$ cat src/rtl/norm_shift_if.sv
// Start/busy/done handshake between the MCU control logic and the sequential normalizer.
// The master is the controller and the slave is norm_shift_seq.
interface norm_shift_if;
  logic        start;
  logic        arith;
  logic [15:0] in_16;
  logic [15:0] out_16;
  logic [4:0]  count;
  logic        zero;
  logic        busy;
  logic        done;

  modport master (
    output start, arith, in_16,
    input  out_16, count, zero, busy, done
  );

  modport slave (
    input  start, arith, in_16,
    output out_16, count, zero, busy, done
  );
endinterface

$ cat src/rtl/norm_shift_seq.sv
// Sequential 16-bit normalizer: shifts the operand left one bit per clock until it is normalized.
// Define NORM_EARLY_ZERO_EN to send zero/all-sign operands straight from IDLE to DONE.
module norm_shift_seq (
  input  logic          clk,
  input  logic          rst,
  norm_shift_if.slave   bus
);

  typedef enum logic [1:0] {
    IDLE  = 2'd0,
    SHIFT = 2'd1,
    DONE  = 2'd2
  } state_t;

  state_t      state;
  logic [15:0] data;
  logic [4:0]  cnt;
  logic        mode;
  logic        zero_r;
  logic        busy_r;
  logic        done_r;

  logic        in_zero;
  logic        stop;

  // NOTE: combinational blocks assign every output first, so no path can infer a latch.
  always_comb begin
    in_zero = (bus.in_16 == 16'h0000) || (bus.arith && (bus.in_16 == 16'hFFFF));
    stop    = 1'b0;
    if (mode) stop = (data[15] ^ data[14]) || (cnt == 5'd15);
    else      stop = data[15] || (cnt == 5'd16);
  end

  // NOTE: all state here updates with non-blocking assignments so every register samples pre-edge values.
  always_ff @(posedge clk or posedge rst) begin
    if (rst) begin
      state  <= IDLE;
      data   <= '0;
      cnt    <= '0;
      mode   <= 1'b0;
      zero_r <= 1'b0;
      busy_r <= 1'b0;
      done_r <= 1'b0;
    end else begin
      case (state)
        IDLE: begin
          done_r <= 1'b0;
          if (bus.start) begin
            mode   <= bus.arith;
            zero_r <= in_zero;
`ifdef NORM_EARLY_ZERO_EN
            if (in_zero) begin
              // A signed 0xFFFF ends as a lone sign bit after 15 logical shifts.
              data   <= (bus.arith && bus.in_16[15]) ? 16'h8000 : 16'h0000;
              cnt    <= bus.arith ? 5'd15 : 5'd16;
              done_r <= 1'b1;
              state  <= DONE;
            end else begin
              data   <= bus.in_16;
              cnt    <= '0;
              busy_r <= 1'b1;
              state  <= SHIFT;
            end
`else
            data   <= bus.in_16;
            cnt    <= '0;
            busy_r <= 1'b1;
            state  <= SHIFT;
`endif
          end
        end

        SHIFT: begin
          if (stop) begin
            busy_r <= 1'b0;
            done_r <= 1'b1;
            state  <= DONE;
          end else begin
            data <= {data[14:0], 1'b0};
            cnt  <= cnt + 5'd1;
          end
        end

        DONE: begin
          done_r <= 1'b0;
          state  <= IDLE;
        end

        default: state <= IDLE;
      endcase
    end
  end

  assign bus.out_16 = data;
  assign bus.count  = cnt;
  assign bus.zero   = zero_r;
  assign bus.busy   = busy_r;
  assign bus.done   = done_r;

endmodule
$ cat src/flat_wrapper.sv
// flat-port wrapper written by rule: the top's interface ports become plain ports
module norm_shift_seq_flat 
  (clk, rst, bus_start, bus_arith, bus_in_16, bus_out_16, bus_count, bus_zero, bus_busy, bus_done);
  norm_shift_if bus_i ();
  input  logic clk;
  input  logic rst;
  input wire logic [$bits(bus_i.start)-1:0] bus_start;
  input wire logic [$bits(bus_i.arith)-1:0] bus_arith;
  input wire logic [$bits(bus_i.in_16)-1:0] bus_in_16;
  output wire logic [$bits(bus_i.out_16)-1:0] bus_out_16;
  output wire logic [$bits(bus_i.count)-1:0] bus_count;
  output wire logic [$bits(bus_i.zero)-1:0] bus_zero;
  output wire logic [$bits(bus_i.busy)-1:0] bus_busy;
  output wire logic [$bits(bus_i.done)-1:0] bus_done;
  assign bus_i.start = bus_start;
  assign bus_i.arith = bus_arith;
  assign bus_i.in_16 = bus_in_16;
  assign bus_out_16 = bus_i.out_16;
  assign bus_count = bus_i.count;
  assign bus_zero = bus_i.zero;
  assign bus_busy = bus_i.busy;
  assign bus_done = bus_i.done;
  norm_shift_seq u_core (.clk(clk), .rst(rst), .bus(bus_i));
endmodule
$ cat config.mk
export PLATFORM = asap7
export DESIGN_NAME = norm_shift_seq_flat
export DESIGN_NICKNAME = d
export VERILOG_FILES = /design/src/rtl/norm_shift_if.sv /design/src/rtl/norm_shift_seq.sv /design/src/flat_wrapper.sv
export SDC_FILE = /design/constraint.sdc
export NUM_CORES = 1
export LEC_CHECK = 0
export BUFFER_PORTS_ARGS = -buffer_cell BUFx2_ASAP7_75t_R
export CAP_MARGIN = 10
export CELL_PAD_IN_SITES_DETAIL_PLACEMENT = 0
export CELL_PAD_IN_SITES_GLOBAL_PLACEMENT = 1
export CORE_MARGIN = 1
export CORE_UTILIZATION = 41
export CORNER = BC
export DETAILED_ROUTE_END_ITERATION = 10
export PLACE_DENSITY = 0.89
export SYNTH_ARGS = -nofsm -noshare
export SYNTH_HDL_FRONTEND = slang
export SYNTH_SLANG_ARGS = --single-unit
$ cat constraint.sdc
# times in ps, capacitances in fF
create_clock -name clk -period 190 [get_ports clk]
set_input_delay 28.5 -clock clk [delete_from_list [all_inputs] [get_ports clk]]
set_output_delay 28.5 -clock clk [all_outputs]
set_load 1 [all_outputs]
## Word-level counts from Yosys, hierarchy flattened

Index checks and enable logic that the tools add are counted.
Widths: inputs -> output; s select.

| storage, ports and cells | value |
|---|---|
| flip-flop bits (word level) | 27 |
| output and inout port bits | 24 |

| cells by class | value |
|---|---|
| add/subtract/negate cells | 1 |
| equality and inequality tests | 8 |
| multiplexer cells | 15 |
| bitwise logic cells | 1 |
| reductions and logical operators | 14 |

Operators by type and width:

| operator | number |
|---|---|
| $mux 16 | 2 |
| $pmux 16 s2 | 1 |
| $eq 16x16->1 const B | 1 |
| $logic_not 16->1 | 1 |
| $mux 5 | 2 |
| $pmux 5 s2 | 1 |
| $reduce_and 2->1 | 3 |
| $reduce_and 3->1 | 2 |
| $add 5x1->5 const B | 1 |
| $eq 5x4->1 const B | 1 |
| $eq 5x5->1 const B | 1 |
| $mux 1 | 4 |
| $mux 2 | 2 |
| $ne 2x2->1 const B | 2 |
| $pmux 1 s2 | 2 |
| $pmux 2 s2 | 1 |
| $reduce_bool 2->1 | 2 |
| $logic_or 1x1->1 | 3 |
| $eq 2x1->1 const B | 1 |
| $eq 2x2->1 const B | 1 |
| $logic_not 2->1 | 1 |
| $ne 2x1->1 const B | 1 |
| $reduce_or 2->1 | 1 |
| $logic_and 1x1->1 | 1 |
| $xor 1x1->1 | 1 |

## Depth between registers and ports, before layout

Gate-level depths: netlist (run 1).

| logic depth | value |
|---|---|
| depth in word-level cells | 5 |
| depth in mapped cells | 6 |
| mapped depth without buffers | 4 |

## Worst setup path after synthesis (run 1)

OpenSTA, ideal clock, no wires.

| timing path | value |
|---|---|
| kind | flip-flop to flip-flop |
| start point | register u_core.cnt[0] (netlist: u_core.bus.count[0]) |
| end point | register u_core.data[15] (netlist: u_core.bus.out_16[15]) |
| setup time | 15.4 ps |
| arrival | 181.4 ps |
| slack | -6.9 ps |
| stages on the path, launching flop included | 7 |
| path buffers | 2 |
| clock period less this slack | 196.9 ps |
| cell sequence | DFFASRHQNx1 -> OR4x1 -> OA211x2 -> BUFx6f -> AO21x2 -> BUFx6f -> AOI211x1 |

| on the way | value |
|---|---|
| word-level cells in the longest chain between the ends | 5 |

RTL lines:

| element | RTL line | RTL |
|---|---|---|
| start, declared | norm_shift_seq.sv:17 | `logic [4:0] cnt;` |
| start signal, assigned | norm_shift_seq.sv:80 | `cnt <= cnt + 5'd1;` |
| $eq 5x5->1 or $eq 5x4->1 (tied branches) | norm_shift_seq.sv:31, norm_shift_seq.sv:30 |  |
| $logic_or 1x1->1, on equally long branches | norm_shift_seq.sv:31, norm_shift_seq.sv:30 |  |
| $mux 1 * | norm_shift_seq.sv:30 | `if (mode) stop = (data[15] ^ data[14]) \|\| (cnt == 5'd15);` |
| $ne 2x2->1 (no source line) * | -- |  |
| $reduce_and 3->1 (no source line) * | -- |  |
| end signal, assigned | norm_shift_seq.sv:65 | `data <= bus.in_16;` |
| end signal, assigned | norm_shift_seq.sv:79 | `data <= {data[14:0], 1'b0};` |
| end, declared | norm_shift_seq.sv:16 | `logic [15:0] data;` |

Mark *: on every way between the ends. The rest lies on a longest branch, timed or not.
A chain may end at the register's enable or synchronous reset.

## Worst setup path in the final report (run 1)

| timing path | value |
|---|---|
| start point | register u_core.cnt[2] (netlist: u_core.bus.count[2]) |
| end point | register u_core.cnt[0] (netlist: u_core.bus.count[0]) |

| on the way | value |
|---|---|
| word-level cells in the longest chain between the ends | 5 |

RTL lines:

| element | RTL line |
|---|---|
| $eq 5x5->1 or $eq 5x4->1 (tied branches) | norm_shift_seq.sv:31, norm_shift_seq.sv:30 |
| $logic_or 1x1->1, on equally long branches | norm_shift_seq.sv:31, norm_shift_seq.sv:30 |
| $mux 1 * | norm_shift_seq.sv:30 |
| $ne 2x2->1 (no source line) * | -- |
| $reduce_and 3->1 (no source line) * | -- |

Marked as above.

==> metrics, run 1 <==
maximum fanout along the worst path 5; Fin Setup TNS 0 ps; final setup violation count 0; top cells by area, synth DFFASRHQNx1 31%, AOI211x1 16%, OA211x2 6.0%; critical path arrival 212 ps; Die W 11.0 µm; sequential fraction of the synthesis area 30.9%; Synth-to-Final Area Change 24.4%; I/O Pins 44; Synth area leader DFFASRHQNx1; Post-Route WL 752 µm; GR peak layer M2; Via Count 2743; first-pass GRT wire length 1200 µm; Tmin final 184 ps; Worst Setup End Kind flip-flop; pin count of the biggest net entering global routing 28; Routed WL per cell 1.92 µm; max frequency 5430 MHz; switching share of power 46.6%; CP Class reg -> reg; design area 41.2 µm²; ys async rst share 100%; CTS tree built; GR Util M2 18.9%; Pins Over Slew Limit 0; Worst setup SP type flip-flop; Die Ht 11.0 µm; RSZ-0062 raised after global routing false; M3 usage 15.0%; Reg power frac 25.0%; Power Total 1860 µW; routing usage on M4 1.26%; fillcell total 424; Leak 0.0190 µW; Clk Latency, worst-skew pair 40 ps; number of vias per cell 7.02; layout net count 348; status complete, no violations; DRC viols 0; Final Cycle Share 97.0%; Root Driver BUFx2; Max-Cap Viols 0; antenna viol nets, final 0; Synth Warn # 1; Power Internal 994 µW; Worst Path Required 218 ps; layout cell share with drive strength beyond 1 36.7%; Comb pwr share 69.8%; Overall Global Routing Usage 7.55%; gr ovfl total 0; synthesized cell area 33.1 µm²; Hold Violations, Final 0; Hold WC Path Type in -> async; placed inst area 40.1 µm²; FF+latch count, synth 27; Slew headroom 78.0%; Cells after Synth 241; hpwl dp 552 µm; vias in the first global route 2473; Slew @ Worst Pin 70.3 ps; Setup WS post-layout 5.78 ps; Clock Power Share 5.2%; diode count 0; mean area per synthesized cell 0.137 µm²; Row Count 32; area fraction of the dominant cell type after synthesis 30.9%; core area 77.0 µm²; port bufs 43; H-tree depth 1; pre-CTS setup slack 3.88 ps; Initial DRC Count 61; Final GP Congestion 0.538; Clock Sinks 27; dominant synthesized flop cell DFFASRHQNx1; worst r2r path cells 5; Sw Pwr 866 µW; Die ar. 121 µm²; PD cells 45200 nW/µm²; clk slew on worst S/H paths 39 ps; First-pass DRT Iterations 3; Yosys cell types 32; CTS Buffer Depth 2; Initial Utilization 43.0%; total CTS buffers 3; clk_skew 5.37 ps; Peak supply drop 15.0 mV
## routing by layer
layer  vias to the layer above  wire [µm]  part of all wire [%]
M4                          23         67                   8.9
M2                        1505        295                    39
M7                           -          0                     0
M5                           0         20                   2.7
M1                        1029          -                     -
M3                         186        369                    49
M6                           0          0                     0
## kinds of logic after synthesis
logic type,Yosys count,share of synthesized area [%]
and+or+nand+nor,66,18.9
DFF,27,30.9
buffers and inverters,52,9.42
AOI/OAI and AO/OA,94,40.2
other,1,0.132
xor gates and xnor gates,1,0.484
## layout by cell type, fill, tap and decap left out, types with 2 or more instances in the layout
| cell | n |
|---|---|
| TIEHIx1 | 27 |
| DFFASRHQNx1 | 27 |
| BUFx3 | 29 |
| AND5x1 | 3 |
| OA211x2 | 17 |
| AND2x2 | 4 |
| NAND2x1 | 21 |
| OR2x2 | 2 |
| OR5x1 | 3 |
| AOI221x1 | 4 |
| BUFx2 | 47 |
| AOI21x1 | 15 |
| AND4x1 | 3 |
| AO21x1 | 16 |
| INVx1 | 25 |
| AO211x2 | 5 |
| AOI211x1 | 30 |
| NOR3x1 | 2 |
| INVx2 | 5 |
| AND3x1 | 22 |
| BUFx6f | 5 |
| OR4x1 | 3 |
## cell usage after synthesis (2+ instances only)
cell type    instances
NAND2x1             21
AND2x2               4
INVx2                4
OA211x2             17
OR4x1                3
DFFASRHQNx1         27
AOI221x1             4
OR5x1                3
AO21x1              16
OR2x2                2
AOI211x1            30
BUFx2               20
AND3x1              22
AOI21x1             15
NOR3x1               2
INVx1               26
AO211x2              5
AND5x1               3
AND4x1               3
BUFx6f               2
## final timing paths
check | start | endpoint | slack (ps)
worst max-delay path | u_core.bus.count[2] | u_core.bus.count[0] | 6
worst min register to register | u_core.bus.done | u_core.bus.done | 39
max in group asynchronous | rst | u_core.bus.out_16[15] | 163
worst min-delay path | rst | u_core.bus.done | 2
min in group clk | bus_in_16[1] | u_core.bus.out_16[1] | 8
worst max register to register | u_core.bus.count[2] | u_core.bus.count[0] | 6
## sequential cells by signal, summed over array words and instances, names as in the netlist
name               count
u_core.bus.count       5
u_core.bus.zero        1
u_core.bus.busy        1
u_core.state           2
u_core.mode            1
u_core.bus.done        1
u_core.bus.out_16     16
## area by class of cell
class / count / area, µm² / share of cell area, %
multi-input cells: 161 / 19.7 / 47.9
inverters: 30 / 1.39 / 3.36
repair buffers: 78 / 6.47 / 15.7
flip-flops and latches: 27 / 10.2 / 24.9
tie cells: 27 / 1.18 / 2.87
clock inverters: 1 / 0.0875 / 0.212
clock buffers: 3 / 0.219 / 0.531
well taps: 64 / 1.87 / 4.53
## repair_timing
item                       in CTS  in global routing
hold buffers                    0                  1
setup endpoints to repair       5                 20
setup buffers                   2                  4
gates cloned                    0                  0
gates resized for setup         0                  2
pin swaps                       0                  1
hold endpoints to repair        0                  1
## through the flow
stage          util (%)  cells  hold WS [ps]
2_1_floorplan         -    267          32.2
3_3_place_gp       52.1    380          38.2
3_5_place_dp       52.1    380          38.3
4_1_cts            52.7    386         0.705
5_1_grt            53.5    391          4.16
6_report           53.5    391          1.96
## power by group through the flow
stage	clock (µW)	combinational [µW]	sequential, µW
after floorplan	0	1000	464
after global placement	0	1230	478
after detailed placement	0	1230	478
after CTS	97.7	1240	471
after global routing	105	1360	472
final	97.7	1300	465
## worst max-delay path, stage by stage (launching register included)
cell and delay (ps):
DFFASRHQNx1 54, INVx2 8, OR5x1 47, BUFx6f 21, AO32x2 32, OAI22x1 10
Note: power is estimated with default switching activity, not from simulation.
==> run 2: changes to the inputs <==
--- a/constraint.sdc
+++ b/constraint.sdc
@@ -4,2 +4,2 @@
 set_output_delay 28.5 -clock clk [all_outputs]
-set_load 1 [all_outputs]
+set_load 5 [all_outputs]
==> run 2 against run 1 <==
Compared with the run above: via count down 2.7%; largest power group unchanged; clock skew shrank 0.93 ps; non-clock buffer count is 7 lower; critical endpoint is now u_core.bus.out_16[1]; worst hold slack is essentially flat; fmax shrank 2.5%; sequential share of layout area rose by 0.45 points; global-route usage about the same; critical path depth decreased by 1; die area unchanged; largest cell class unchanged; utilization down 0.95 points; power grew 4.4%.
==> metrics, run 2 (same netlist as run 1, synthesis figures left out) <==
Hold Path Sink u_core.bus.out_16[0]; commonest non-fill, non-tap cell in the layout BUFx2; diode count 0 (unchanged); fillcell total 429 (+1.2%); dpl cells 377 (-0.79%); Power Total 1940 µW (+4.4%); Die Ht 11.0 µm (unchanged); Root Driver BUFx2; Die ar. 121 µm² (unchanged); worst r2r path cells 4 (-1); wire length on M2 283 µm (-4.1%); critical path arrival 214 ps (+2 ps); I/O Pins 44 (unchanged); M4 wire len 85 µm (+27%); DRC viols 0 (unchanged); status complete, no violations; max frequency 5290 MHz (-2.5%); gr ovfl total 0 (unchanged); Tmin final 189 ps (+4.65 ps); Overall Global Routing Usage 7.58% (+0.033 points); Core Util, Final 52.5% (-0.95 points); CTS-repair resized insts 0 (unchanged); core area 77.0 µm² (unchanged); RSZ-0062 raised after global routing true; antenna viol nets, final 0 (unchanged); total CTS buffers 3 (unchanged); CTS Buffer Depth 2 (unchanged); Hold WC Path Type in -> reg; vias in the first global route 2496 (+0.93%); Max-Cap Viols 0 (unchanged); Row Count 32 (unchanged); Worst Path Required 215 ps (-3 ps); footprint of the multi-input gates 19.7 µm² (about the same); Pins Over Slew Limit 0 (unchanged); First-pass DRT Iterations 4 (+1); Post-Route WL 749 µm (-0.40%); Non-Filler Instances 384 (-1.8%); Crit Reg-Reg Endpoint u_core.bus.out_16[1]; hold_buf cts 0 (unchanged); port bufs 43 (unchanged); number of vias per cell 6.95 (-0.96%); first-pass GRT wire length 1220 µm (+1.0%); Initial Utilization 43.0% (unchanged); Via Count 2668 (-2.7%); PD cells 48000 nW/µm² (+6.3%); worst reg-to-reg setup slack 1 ps (-5 ps); most frequent cells in the layout 46 x BUFx2, 30 x AOI211x1, 27 x DFFASRHQNx1, 27 x TIEHIx1; clk slew on worst S/H paths 38 ps (about the same); CTS tree built; Hold Violations, Final 0 (unchanged); Slew @ Worst Pin 65.5 ps (-4.83 ps); Clk Latency, worst-skew pair 40 ps (about the same); pin count of the biggest net entering global routing 32 (+14%); hold path start bus_in_16[0]; clk_skew 4.44 ps (-0.927 ps); H-tree depth 1 (unchanged); maximum fanout along the worst path 15 (+10); Leak 0.0182 µW (-4.3%); Sequential cell area 10.2 µm² (unchanged); Routed WL per cell 1.95 µm (+1.4%); Worst setup SP type flip-flop; Clock Sinks 27 (unchanged); Initial DRC Count 92 (+51%); CP Class reg -> reg; R2R Path Start u_core.bus.count[3]; Fin Setup TNS 0 ps (unchanged); layout cell share with drive strength beyond 1 35.0% (-1.7 points); Slew headroom 79.5% (+1.5 points); Synth-to-Final Area Change 22.1%; Largest register FFs 16 (unchanged); Die W 11.0 µm (unchanged); Peak supply drop 9.97 mV (-33%); Final Cycle Share 99.4% (+2.4 points); final setup violation count 0 (unchanged); layout net count 341 (-2.0%); hpwl dp 549 µm (-0.47%); routed wl M3 364 µm (-1.4%); hold path cells 2; Final GP Congestion 0.531 (-1.3%); Worst Setup End Kind flip-flop
-- run 2: layout make-up --
| class | count | share of cell area, % |
|---|---|---|
| clock buffer | 3 | 0.541 |
| multi-input combinational | 161 | 48.7 |
| inverter | 30 | 3.42 |
| timing repair buffer | 71 | 14.2 |
| sequential | 27 | 25.3 |
| tie | 27 | 2.92 |
| tap | 64 | 4.61 |
| clock inverter | 1 | 0.216 |
-- run 2: where the power goes --
group	leakage, µW	internal (µW)	switching [µW]
Sequential	0.00312	359	111
Clock	0.000196	25.7	72.2
Combinational	0.0149	571	803
-- run 2: worst max-delay path by stage --
stage                              startpoint                    end  slack [ps]  depth (start not counted)
after floorplan           u_core.bus.count[1]  u_core.bus.out_16[15]          -7                          6
after global placement    u_core.bus.count[2]   u_core.bus.out_16[5]           9                          4
after detailed placement  u_core.bus.count[2]   u_core.bus.out_16[7]           5                          4
after CTS                 u_core.bus.count[3]   u_core.bus.out_16[1]           2                          4
after global routing      u_core.bus.count[3]   u_core.bus.out_16[1]          -5                          4
final                     u_core.bus.count[3]   u_core.bus.out_16[1]           1                          4
-- run 2: stage by stage --
stage	area [µm²]	setup WS (ps)	hold WS (ps)
6_report	40.4	1.12	1.94
5_1_grt	40.4	-5.22	0.698
4_1_cts	40.3	2.16	1.62
3_5_place_dp	39.9	5.43	38.5
3_3_place_gp	39.9	8.71	38.5
2_1_floorplan	34.3	-6.72	32.3
-- run 2: timing repair --
| action | 4_1_cts | 5_1_grt |
|---|---|---|
| setup endpoints to repair | 1 | 17 |
| hold endpoints to repair | 0 | 0 |
| pin swaps | 0 | 1 |
| setup buffers | 1 | 2 |
-- run 2: worst max-delay path, stage by stage, from the launching register on --
cell	delay, ps
DFFASRHQNx1	56
OR4x1	34
OA211x2	27
AO21x2	39
AOI211x1	15
-- run 2: routing by layer --
| metal | share of wire [%] | vias up | global-route usage (%) |
|---|---|---|---|
| M6 | 0 | 0 | 0 |
| M5 | 2.1 | 0 | 1.10 |
| M7 | 0 | - | 0 |
| M4 | 11 | 18 | 2.08 |
| M2 | 38 | 1465 | 18.2 |
| M3 | 49 | 170 | 15.3 |
| M1 | - | 1015 | - |
==> run 3: changes to the inputs <==
- CORE_UTILIZATION: 41 -> 49
- PLACE_DENSITY: 0.89 -> 0.95
- RECOVER_POWER: unset -> 100
- clock period: 190 -> 231 ps (I/O delays scaled with it)
==> run 3 against run 2 <==
Compared with the run above: critical path depth rose by 1; worst setup slack better by 18 ps; count of clock-buffer cells in the layout rose by 1; wire length down 2.0%; power decreased by 21%; sequential share of layout area up 1.0 points; die area shrank 13%; register-to-register slack better by 18 ps; clock power decreased by 20%.
==> metrics, run 3 (same netlist as run 1, synthesis figures left out) <==
routed wl M3 369 µm (+1.4%); Final Cycle Share 91.9% (-7.6 points); core area 66.0 µm² (-14%); commonest non-fill, non-tap cell in the layout BUFx2; hold_buf cts 0 (unchanged); final setup violation count 0 (unchanged); number of vias per cell 7.27 (+4.6%); Initial Utilization 50.1% (+7.1 points); Overall Global Routing Usage 8.75% (+1.2 points); Pins Over Slew Limit 0 (unchanged); RSZ-0062 raised after global routing false; Peak supply drop 10.7 mV (+6.9%); Fin Hold WS 10.8 ps (+8.88 ps); worst reg-to-reg setup slack 19 ps (+18 ps); clk slew on worst S/H paths 33 ps (-5 ps); Hold WC Path Type in -> reg; Routed WL per cell 2.01 µm (+2.8%); Slew headroom 69.1% (-10 points); Max-Cap Viols 0 (unchanged); Hold Path Sink u_core.bus.out_16[0]; Crit Reg-Reg Endpoint u_core.bus.count[3]; most frequent cells in the layout 52 x BUFx2, 30 x AOI211x1, 29 x INVx1, 27 x DFFASRHQNx1, 27 x TIEHIx1; Clock Sinks 27 (unchanged); H-tree depth 1 (unchanged); Largest register FFs 16 (unchanged); first-pass GRT wire length 1170 µm (-3.7%); Leak 0.0165 µW (-9.6%); pin count of the biggest net entering global routing 28 (-13%); layout cell share with drive strength beyond 1 30.7% (-4.3 points); wire length on M2 269 µm (-4.9%); status complete, no violations; M4 wire len 71 µm (-16%); critical path arrival 240 ps (+26 ps); Worst setup SP type flip-flop; CTS Buffer Depth 2 (unchanged); Row Count 30 (-6.3%); max frequency 4710 MHz (-11%); CTS-repair resized insts 0 (unchanged); R2R Path Start u_core.bus.count[0]; Root Driver BUFx2; design area 38.8 µm² (-4.0%); First-pass DRT Iterations 4 (unchanged); Tmin final 212 ps (+23.3 ps); Die W 10.2 µm (-7.0%); Clk Latency, worst-skew pair 39 ps (about the same); CTS tree built; layout net count 327 (-4.1%); Die ar. 104 µm² (-13%); diode count 0 (unchanged); hpwl dp 525 µm (-4.3%); I/O Pins 44 (unchanged); CP Class reg -> reg; Die Ht 10.2 µm (-7.0%); Hold Violations, Final 0 (unchanged); maximum fanout along the worst path 10 (-5); clk_skew 5.13 ps (+0.684 ps); Fin Setup TNS 0 ps (unchanged); Synth-to-Final Area Change 17.3%; Worst Setup End Kind flip-flop; Initial DRC Count 44 (-52%); total CTS buffers 3 (unchanged); PD cells 39600 nW/µm² (-18%); number of setup buffers added after CTS 0 (-1); placed inst area 38.8 µm² (-2.7%); worst r2r path cells 5 (+1); Worst Path Required 258 ps (+43 ps); gr ovfl total 0 (unchanged); Slew @ Worst Pin 98.7 ps (+33.2 ps); Final GP Congestion 0.557 (+4.8%); port bufs 43 (unchanged); Via Count 2661 (-0.26%); hold path cells 2 (unchanged); hold path start bus_in_16[0]; DRC viols 0 (unchanged); Post-Route WL 734 µm (-2.0%); vias in the first global route 2470 (-1.0%); antenna viol nets, final 0 (unchanged)
==> run 3: critical path: stages, from the launching register on <==
cell and delay [ps]:
DFFASRHQNx1 59, INVx1 24, OR5x1 48, BUFx2 33, AOI221x1 17, AO211x2 19
==> run 3: worst max-delay path by stage <==
stage                        start                    end  slack [ps]  cells after the start
2_1_floorplan  u_core.bus.count[0]  u_core.bus.out_16[15]          34                      6
3_3_place_gp   u_core.bus.count[0]   u_core.bus.out_16[1]          35                      4
3_5_place_dp   u_core.bus.count[0]   u_core.bus.out_16[3]          35                      4
4_1_cts        u_core.bus.count[0]   u_core.bus.out_16[9]          30                      4
5_1_grt        u_core.bus.count[0]    u_core.bus.count[2]          12                      5
6_report       u_core.bus.count[0]    u_core.bus.count[3]          19                      5
==> run 3: layout make-up <==
type | instances | area, µm²
clock buffers | 4 | 0.292
fillers | 382 | 27.2
inverters | 30 | 1.33
multi-input cells | 161 | 19.7
flip-flops and latches | 27 | 10.2
well taps | 60 | 1.75
tie cells | 27 | 1.18
repair buffers | 57 | 4.34
==> run 3: per-stage QoR <==
| step | power (µW) | std cells | setup slack (ps) | util [%] |
|---|---|---|---|---|
| 6_report | 1540 | 366 | 18.8 | 58.8 |
| 5_1_grt | 1590 | 366 | 12.3 | 58.8 |
| 2_1_floorplan | 1310 | 267 | 34.1 | - |
| 3_5_place_dp | 1470 | 362 | 34.6 | 58.7 |
| 4_1_cts | 1540 | 366 | 30.0 | 59.2 |
| 3_3_place_gp | 1460 | 362 | 35.1 | 58.7 |
==> run 3: where the power goes <==
| part | switching, µW | total (µW) | internal (µW) | leakage, µW |
|---|---|---|---|---|
| Sequential | 98.1 | 394 | 296 | 0.00312 |
| Clock | 55.1 | 78.5 | 23.4 | 0.000174 |
| Combinational | 645 | 1070 | 421 | 0.0132 |
| Total | 798 | 1540 | 740 | 0.0165 |
==> run 3: metal layers <==
layer | part of all wire (%) | GRT usage, %
M2 | 37 | 19.9
M3 | 50 | 18.2
M4 | 9.7 | 2.08
M5 | 3.1 | 2.21
M6 | 0 | 0
M7 | 0 | 0
